[src/rtl/nvm_cmd_scheduler_if.sv]
// Bundle of requester-side and harness-side signals for nvm_cmd_scheduler.
// master: the scheduler's view. slave: the requesters and the NVMain harness.
interface nvm_cmd_scheduler_if #(
    parameter int unsigned NUM_REQ = 4
);
    // requester side
    logic [NUM_REQ-1:0]    req_valid;
    logic [NUM_REQ-1:0]    req_ready;
    logic [2*NUM_REQ-1:0]  req_op;
    logic [32*NUM_REQ-1:0] req_arg1;
    logic [32*NUM_REQ-1:0] req_arg2;
    logic [32*NUM_REQ-1:0] req_arg3;
    logic [8*NUM_REQ-1:0]  req_arg4;

    // harness side
    logic                  command_enable;
    logic [7:0]            arg0;
    logic [31:0]           arg1;
    logic [31:0]           arg2;
    logic [31:0]           arg3;
    logic [7:0]            arg4;
    logic                  is_issuable;

    // completion reporting
    logic                  done_valid;
    logic                  err_valid;
    logic [2:0]            resp_id;

    modport master (
        input  req_valid, req_op, req_arg1, req_arg2, req_arg3, req_arg4,
        input  is_issuable,
        output req_ready,
        output command_enable, arg0, arg1, arg2, arg3, arg4,
        output done_valid, err_valid, resp_id
    );

    modport slave (
        output req_valid, req_op, req_arg1, req_arg2, req_arg3, req_arg4,
        output is_issuable,
        input  req_ready,
        input  command_enable, arg0, arg1, arg2, arg3, arg4,
        input  done_valid, err_valid, resp_id
    );
endinterface

[src/rtl/nvm_cmd_scheduler.sv]
// Round-robin command scheduler in front of the NVMain VPI command harness.
// Grants one requester at a time, sends the lowercase query opcode, polls
// is_issuable (ignoring it for RESP_MASK cycles), then sends the uppercase
// issue opcode. Unanswered queries are retried up to MAX_RETRY times, after
// which the request is dropped and reported on err_valid.
module nvm_cmd_scheduler #(
    parameter int unsigned NUM_REQ   = 4,
    parameter int unsigned RESP_MASK = 2,
    parameter int unsigned RESP_WAIT = 6,
    parameter int unsigned MAX_RETRY = 3
) (
    input  logic                 clk,
    input  logic                 reset,
    nvm_cmd_scheduler_if.master  bus
);
    localparam int unsigned IDW = (NUM_REQ > 1) ? $clog2(NUM_REQ) : 1;
    localparam int unsigned CW  = $clog2(RESP_WAIT + 1);
    localparam int unsigned RW  = $clog2(MAX_RETRY + 2);

    typedef enum logic [1:0] {
        S_IDLE,
        S_QUERY,
        S_WAIT,
        S_ISSUE
    } state_t;

    state_t              state_q;
    logic [IDW-1:0]      rr_q;
    logic [IDW-1:0]      gnt_q;
    logic [1:0]          op_q;
    logic [31:0]         a1_q;
    logic [31:0]         a2_q;
    logic [31:0]         a3_q;
    logic [7:0]          a4_q;
    logic [CW-1:0]       cnt_q;
    logic [RW-1:0]       retry_q;

    logic [NUM_REQ-1:0]  req_ready_q;
    logic                ce_q;
    logic [7:0]          arg0_q;
    logic [31:0]         arg1_q;
    logic [31:0]         arg2_q;
    logic [31:0]         arg3_q;
    logic [7:0]          arg4_q;
    logic                done_q;
    logic                err_q;
    logic [2:0]          resp_id_q;

    logic [IDW-1:0]      gnt_d;
    logic                gnt_hit_d;

    assign bus.req_ready      = req_ready_q;
    assign bus.command_enable = ce_q;
    assign bus.arg0           = arg0_q;
    assign bus.arg1           = arg1_q;
    assign bus.arg2           = arg2_q;
    assign bus.arg3           = arg3_q;
    assign bus.arg4           = arg4_q;
    assign bus.done_valid     = done_q;
    assign bus.err_valid      = err_q;
    assign bus.resp_id        = resp_id_q;

    // Lowercase query opcode; the issue opcode is its uppercase form.
    function automatic logic [7:0] op_char(input logic [1:0] op);
        case (op)
            2'd0:    return 8'h6C;
            2'd1:    return 8'h77;
            2'd2:    return 8'h72;
            default: return 8'h63;
        endcase
    endfunction

    // Round-robin search: first valid requester upward from rr_q+1, wrapping.
    always_comb begin
        int unsigned idx;
        gnt_d     = '0;
        gnt_hit_d = 1'b0;
        idx       = 0;
        for (int unsigned k = 1; k <= NUM_REQ; k++) begin
            idx = 32'(rr_q) + k;
            if (idx >= NUM_REQ) begin
                idx = idx - NUM_REQ;
            end
            if (!gnt_hit_d && bus.req_valid[idx[IDW-1:0]]) begin
                gnt_hit_d = 1'b1;
                gnt_d     = idx[IDW-1:0];
            end
        end
    end

    // Scheduler FSM with registered harness/requester outputs.
    always_ff @(posedge clk) begin
        if (reset) begin
            state_q     <= S_IDLE;
            rr_q        <= IDW'(NUM_REQ - 1);
            gnt_q       <= '0;
            op_q        <= '0;
            a1_q        <= '0;
            a2_q        <= '0;
            a3_q        <= '0;
            a4_q        <= '0;
            cnt_q       <= '0;
            retry_q     <= '0;
            req_ready_q <= '0;
            ce_q        <= 1'b0;
            arg0_q      <= '0;
            arg1_q      <= '0;
            arg2_q      <= '0;
            arg3_q      <= '0;
            arg4_q      <= '0;
            done_q      <= 1'b0;
            err_q       <= 1'b0;
            resp_id_q   <= '0;
        end else begin
            req_ready_q <= '0;
            ce_q        <= 1'b0;
            arg0_q      <= '0;
            arg1_q      <= '0;
            arg2_q      <= '0;
            arg3_q      <= '0;
            arg4_q      <= '0;
            done_q      <= 1'b0;
            err_q       <= 1'b0;

            case (state_q)
                S_IDLE: begin
                    if (gnt_hit_d) begin
                        req_ready_q[gnt_d] <= 1'b1;
                        gnt_q   <= gnt_d;
                        rr_q    <= gnt_d;
                        retry_q <= '0;
                        op_q    <= bus.req_op[2*gnt_d +: 2];
                        a1_q    <= bus.req_arg1[32*gnt_d +: 32];
                        a2_q    <= bus.req_arg2[32*gnt_d +: 32];
                        a3_q    <= bus.req_arg3[32*gnt_d +: 32];
                        a4_q    <= bus.req_arg4[8*gnt_d +: 8];
                        state_q <= S_QUERY;
                    end
                end

                S_QUERY: begin
                    ce_q    <= 1'b1;
                    arg0_q  <= op_char(op_q);
                    arg1_q  <= a1_q;
                    arg2_q  <= a2_q;
                    arg3_q  <= a3_q;
                    arg4_q  <= a4_q;
                    cnt_q   <= '0;
                    state_q <= S_WAIT;
                end

                S_WAIT: begin
                    if (bus.is_issuable && (32'(cnt_q) >= RESP_MASK)) begin
                        state_q <= S_ISSUE;
                    end else if (32'(cnt_q) == RESP_WAIT - 1) begin
                        if (32'(retry_q) == MAX_RETRY) begin
                            err_q     <= 1'b1;
                            resp_id_q <= 3'(gnt_q);
                            state_q   <= S_IDLE;
                        end else begin
                            // Re-query emitted straight from WAIT (folding the
                            // QUERY cycle) so retries sit RESP_WAIT cycles apart.
                            retry_q <= retry_q + 1'b1;
                            ce_q    <= 1'b1;
                            arg0_q  <= op_char(op_q);
                            arg1_q  <= a1_q;
                            arg2_q  <= a2_q;
                            arg3_q  <= a3_q;
                            arg4_q  <= a4_q;
                            cnt_q   <= '0;
                        end
                    end else begin
                        cnt_q <= cnt_q + 1'b1;
                    end
                end

                S_ISSUE: begin
                    ce_q      <= 1'b1;
                    arg0_q    <= op_char(op_q) & 8'hDF;
                    arg1_q    <= a1_q;
                    arg2_q    <= a2_q;
                    arg3_q    <= a3_q;
                    arg4_q    <= a4_q;
                    done_q    <= 1'b1;
                    resp_id_q <= 3'(gnt_q);
                    state_q   <= S_IDLE;
                end

                default: state_q <= S_IDLE;
            endcase
        end
    end
endmodule

[src/flat_wrapper.sv]
// flat-port wrapper written by rule: the top's interface ports become plain ports
module nvm_cmd_scheduler_flat 
#(
    parameter int unsigned NUM_REQ   = 4,
    parameter int unsigned RESP_MASK = 2,
    parameter int unsigned RESP_WAIT = 6,
    parameter int unsigned MAX_RETRY = 3
)
  (clk, reset, bus_req_valid, bus_req_op, bus_req_arg1, bus_req_arg2, bus_req_arg3, bus_req_arg4, bus_is_issuable, bus_req_ready, bus_command_enable, bus_arg0, bus_arg1, bus_arg2, bus_arg3, bus_arg4, bus_done_valid, bus_err_valid, bus_resp_id);
  nvm_cmd_scheduler_if #(.NUM_REQ(NUM_REQ)) bus_i ();
  input  logic clk;
  input  logic reset;
  input wire logic [$bits(bus_i.req_valid)-1:0] bus_req_valid;
  input wire logic [$bits(bus_i.req_op)-1:0] bus_req_op;
  input wire logic [$bits(bus_i.req_arg1)-1:0] bus_req_arg1;
  input wire logic [$bits(bus_i.req_arg2)-1:0] bus_req_arg2;
  input wire logic [$bits(bus_i.req_arg3)-1:0] bus_req_arg3;
  input wire logic [$bits(bus_i.req_arg4)-1:0] bus_req_arg4;
  input wire logic [$bits(bus_i.is_issuable)-1:0] bus_is_issuable;
  output wire logic [$bits(bus_i.req_ready)-1:0] bus_req_ready;
  output wire logic [$bits(bus_i.command_enable)-1:0] bus_command_enable;
  output wire logic [$bits(bus_i.arg0)-1:0] bus_arg0;
  output wire logic [$bits(bus_i.arg1)-1:0] bus_arg1;
  output wire logic [$bits(bus_i.arg2)-1:0] bus_arg2;
  output wire logic [$bits(bus_i.arg3)-1:0] bus_arg3;
  output wire logic [$bits(bus_i.arg4)-1:0] bus_arg4;
  output wire logic [$bits(bus_i.done_valid)-1:0] bus_done_valid;
  output wire logic [$bits(bus_i.err_valid)-1:0] bus_err_valid;
  output wire logic [$bits(bus_i.resp_id)-1:0] bus_resp_id;
  assign bus_i.req_valid = bus_req_valid;
  assign bus_i.req_op = bus_req_op;
  assign bus_i.req_arg1 = bus_req_arg1;
  assign bus_i.req_arg2 = bus_req_arg2;
  assign bus_i.req_arg3 = bus_req_arg3;
  assign bus_i.req_arg4 = bus_req_arg4;
  assign bus_i.is_issuable = bus_is_issuable;
  assign bus_req_ready = bus_i.req_ready;
  assign bus_command_enable = bus_i.command_enable;
  assign bus_arg0 = bus_i.arg0;
  assign bus_arg1 = bus_i.arg1;
  assign bus_arg2 = bus_i.arg2;
  assign bus_arg3 = bus_i.arg3;
  assign bus_arg4 = bus_i.arg4;
  assign bus_done_valid = bus_i.done_valid;
  assign bus_err_valid = bus_i.err_valid;
  assign bus_resp_id = bus_i.resp_id;
  nvm_cmd_scheduler #(.NUM_REQ(NUM_REQ), .RESP_MASK(RESP_MASK), .RESP_WAIT(RESP_WAIT), .MAX_RETRY(MAX_RETRY)) u_core (.clk(clk), .reset(reset), .bus(bus_i));
endmodule
[config.mk]
export PLATFORM = asap7
export DESIGN_NAME = nvm_cmd_scheduler_flat
export DESIGN_NICKNAME = d
export VERILOG_FILES = /design/src/rtl/nvm_cmd_scheduler_if.sv /design/src/rtl/nvm_cmd_scheduler.sv /design/src/flat_wrapper.sv
export SDC_FILE = /design/constraint.sdc
export NUM_CORES = 1
export LEC_CHECK = 0
export ABC_AREA = 0
export BUFFER_PORTS_ARGS = -buffer_cell BUFx2_ASAP7_75t_R
export CORE_MARGIN = 1.2
export CORE_UTILIZATION = 51
export CORNER = TC
export CTS_CLUSTER_DIAMETER = 10
export CTS_CLUSTER_SIZE = 40
export DETAILED_ROUTE_END_ITERATION = 6
export PLACE_DENSITY = 0.83
export SLEW_MARGIN = 10
export SYNTH_ARGS = -nofsm -noshare
export SYNTH_HDL_FRONTEND = slang
export SYNTH_SLANG_ARGS = --single-unit
[constraint.sdc]
# times in ps, capacitances in fF
create_clock -name clk -period 370 [get_ports clk]
set_input_delay 18.5 -clock clk [delete_from_list [all_inputs] [get_ports clk]]
set_output_delay 18.5 -clock clk [all_outputs]
set_load 1 [all_outputs]
==> impl_metrics.env <==
export IMPL_max_stage_delay_ps=67
export IMPL_worstPathCellList="BUFx3 -> NAND2x1 -> OA21x2 -> OA22x2 -> BUFx24 -> AND4x1 -> AO21x1 -> OA211x2 -> BUFx2"
export IMPL_yosys_warnings=1
export IMPL_syn_to_final_growth_pct=47.0
export IMPL_end_kind="flip-flop"
export IMPL_post_route_period_util_pct=105
export IMPL_whs_ps=0.688
export IMPL_dieArea_sq_um=445
export IMPL_critical_path_class="reg2reg"
export IMPL_reg2regPathDepth=9
export IMPL_cts_buffers_inserted=12
export IMPL_async_flop_share_pct=0
export IMPL_num_io_pins=553
export IMPL_whs_path_depth=5
export IMPL_syn_area_sq_um=178
export IMPL_vias=18900
export IMPL_status="complete, but fails checks"
export IMPL_nets=2824
export IMPL_relSlewSlack_pct=50.1
export IMPL_synth_seq_cells=237
export IMPL_cts_sinks=237
export IMPL_ir_drop_mv=4.57
export IMPL_start_util_pct=52.1
export IMPL_drt_iter0_drc=540
export IMPL_n_fill_cell=1149
export IMPL_die_h_microns=21.1
export IMPL_cp_max_fo=52
export IMPL_drive_gt1_share_pct=61.5
export IMPL_finalCriticalPeriod_ps=388
export IMPL_pre_cts_slack_ps=32.9
export IMPL_clockRootBuffer="BUFx4"
export IMPL_via_per_inst=7.47
export IMPL_startpoint_type="flip-flop"
export IMPL_critPathArrivalTime_ps=472
export IMPL_clock_fmax_mhz=2570
export IMPL_clock_path_buffers=3
export IMPL_grt_max_degree=117
export IMPL_finalMaxSlewViolations=0
export IMPL_htree_levels=1
export IMPL_tns_ps=-134
export IMPL_power_density_nw_per_um2=9180
export IMPL_antennaDiodeCount=0
export IMPL_worst_slack_ps=-18.4
export IMPL_rsz0062_at_grt="yes"
export IMPL_firstDrtPassIters=4
export IMPL_clkTransAtPathRegs_ps=35
export IMPL_coreArea_sq_um=342
export IMPL_drv_cap=0
export IMPL_grt_total_usage_pct=15.0
export IMPL_p_leak_nw=229
export IMPL_setup_viol=24
export IMPL_violations="negative setup slack"
export IMPL_numPortBuffers=550
export IMPL_tightest_slew_ps=160
export IMPL_ys_seq_area_share_pct=38.7
export IMPL_avgSynthCellArea_sq_um=0.132
export IMPL_grt_pass1_vias=16500
export IMPL_multi_input_area_sq_um=89.4
export IMPL_die_w_microns=21.1
export IMPL_cp_required_ps=454
export IMPL_insertion_delay_ps=94
export IMPL_gp_congestion=0.605
export IMPL_syn_inst=1349
export IMPL_placedCellCount=1944
export IMPL_synth_distinct_cells=35
export IMPL_wl_per_cell_microns=2.66
export IMPL_final_cells=2534
export IMPL_dpl_hpwl_mm=3.91
export IMPL_synth_main_ff_cell="DFFHQNx1"
export IMPL_drc_errors=0
export IMPL_wl_mm=6.75
export IMPL_grt_pass1_wl_mm=8.71
export IMPL_worstHoldPathType="in2reg"
export IMPL_skew_ps=9.21
export IMPL_cts_tree="done"
export IMPL_register_area_sq_um=69.1
export IMPL_num_rows=68
export IMPL_gr_total_overflow=0
export IMPL_crit_path_top_delay_cell="DFFHQNx1"
export IMPL_hold_viol_final=0
export IMPL_ant_nets=0
cells in the mapped netlist, types with 2 or more instances:
| cell | instances | area share (%) |
|---|---|---|
| AND2x2 | 77 | 3.8 |
| AND2x4 | 38 | 3.1 |
| AND3x1 | 5 | 0.25 |
| AND4x1 | 106 | 6.1 |
| AO21x1 | 118 | 5.8 |
| AO221x1 | 106 | 8.7 |
| BUFx12f | 14 | 2.1 |
| BUFx2 | 89 | 3.6 |
| BUFx3 | 19 | 0.93 |
| BUFx4f | 6 | 0.39 |
| BUFx6f | 9 | 0.74 |
| DFFHQNx1 | 237 | 39 |
| INVx1 | 135 | 3.3 |
| INVx2 | 2 | 0.065 |
| NAND2x1 | 115 | 5.6 |
| NOR2x1 | 87 | 4.3 |
| NOR2x2 | 30 | 2.5 |
| OA211x2 | 113 | 7.4 |
| OA21x2 | 13 | 0.74 |
| OAI21x1 | 3 | 0.20 |
| OR2x2 | 5 | 0.25 |
| OR3x1 | 3 | 0.15 |
| OR3x2 | 2 | 0.11 |
| OR4x1 | 4 | 0.23 |
| OR5x1 | 3 | 0.20 |
layer usage:
layer / global-route usage (%) / routed length (microns) / vias to the layer above
M2: 28.5 / 1820 / 9406
M1: - / - / 6790
M4: 5.74 / 994 / 522
M5: 8.27 / 578 / 2
M3: 30.7 / 3360 / 2218
M7: 0 / 0 / -
M6: 0 / 0 / 2
report_power, final:
part / total (W) / switching [W] / internal, W
sequential: 0.000968 / 0.0000775 / 0.000891
combinational: 0.00102 / 0.000440 / 0.000579
clock: 0.000420 / 0.000285 / 0.000135
sequential cells by signal (all words and copies together), names as in the netlist, 3 cells and up:
register	cells
u_core.retry_q	3
u_core.a1_q	32
u_core.bus.arg0	7
u_core.bus.arg1	32
u_core.bus.req_ready	4
u_core.a4_q	8
u_core.bus.arg2	32
u_core.bus.arg4	8
u_core.a2_q	32
u_core.a3_q	32
u_core.bus.arg3	32
u_core.cnt_q	3
logic make-up (layout without fill, tap and decap cells):
group	after synthesis	after routing	share of synthesized area, %
AOI/OAI and AO/OA	359	359	23.3
xor gates and xnor gates	1	1	0.0899
buffers and inverters	274	1322	11.1
DFF	237	237	38.7
other	1	2	0.0245
and+or+nand+nor	477	477	26.7
metrics by stage:
stage / util [%] / cell area (sq um) / power [W]
detailed placement: 63.1 / 216 / 0.00175
global placement: 63.1 / 216 / 0.00174
global route: 76.7 / 262 / 0.00245
floorplan: - / 178 / 0.00162
CTS: 72.8 / 249 / 0.00230
finish: 76.7 / 262 / 0.00241
cell usage in the layout (no fill, tap or decap), drive strengths merged, types with 2 or more instances in the layout:
cell	Yosys	routed
AND2	115	115
AND3	5	5
AND4	106	106
AO21	118	118
AO221	106	106
BUF	137	1179
CKINVDC	0	6
DFFHQN	237	237
INV	137	137
NAND2	116	116
NOR2	117	117
OA21	13	13
OA211	113	113
OAI21	3	3
OR2	5	5
OR3	5	5
OR4	4	4
OR5	3	3
TIELO	1	2
cell type report:
type                       instances  area share (%)
multi-input combinational        837            34.1
timing repair buffer            1166            34.0
sequential                       237            26.4
inverter                         137            2.31
tap                              136            1.51
clock inverter                     6           0.934
clock buffer                      13           0.784
tie                                2          0.0334
final timing paths:
check | start | to | slack [ps]
worst max-delay path | u_core.rr_q[1] | u_core.a3_q[14] | -18
worst min-delay path | bus_req_arg2[18] | u_core.a2_q[18] | 0.7
worst max register to register | u_core.rr_q[1] | u_core.a3_q[14] | -18
worst min register to register | u_core.a2_q[14] | u_core.bus.arg2[14] | 49
critical path: cells and delay by family (launching register included):
family	cells	cell delay (ps)
buf+inv	3	88
flops	1	67
compound gates	4	116
simple gates	2	66
timing repair:
item	CTS	global route
hold buffers	393	169
gates resized for setup	0	5
setup buffers	0	8
endpoints found under the setup margin	0	51
endpoints found under the hold margin	121	88
Note: power is estimated with default switching activity, not from simulation.
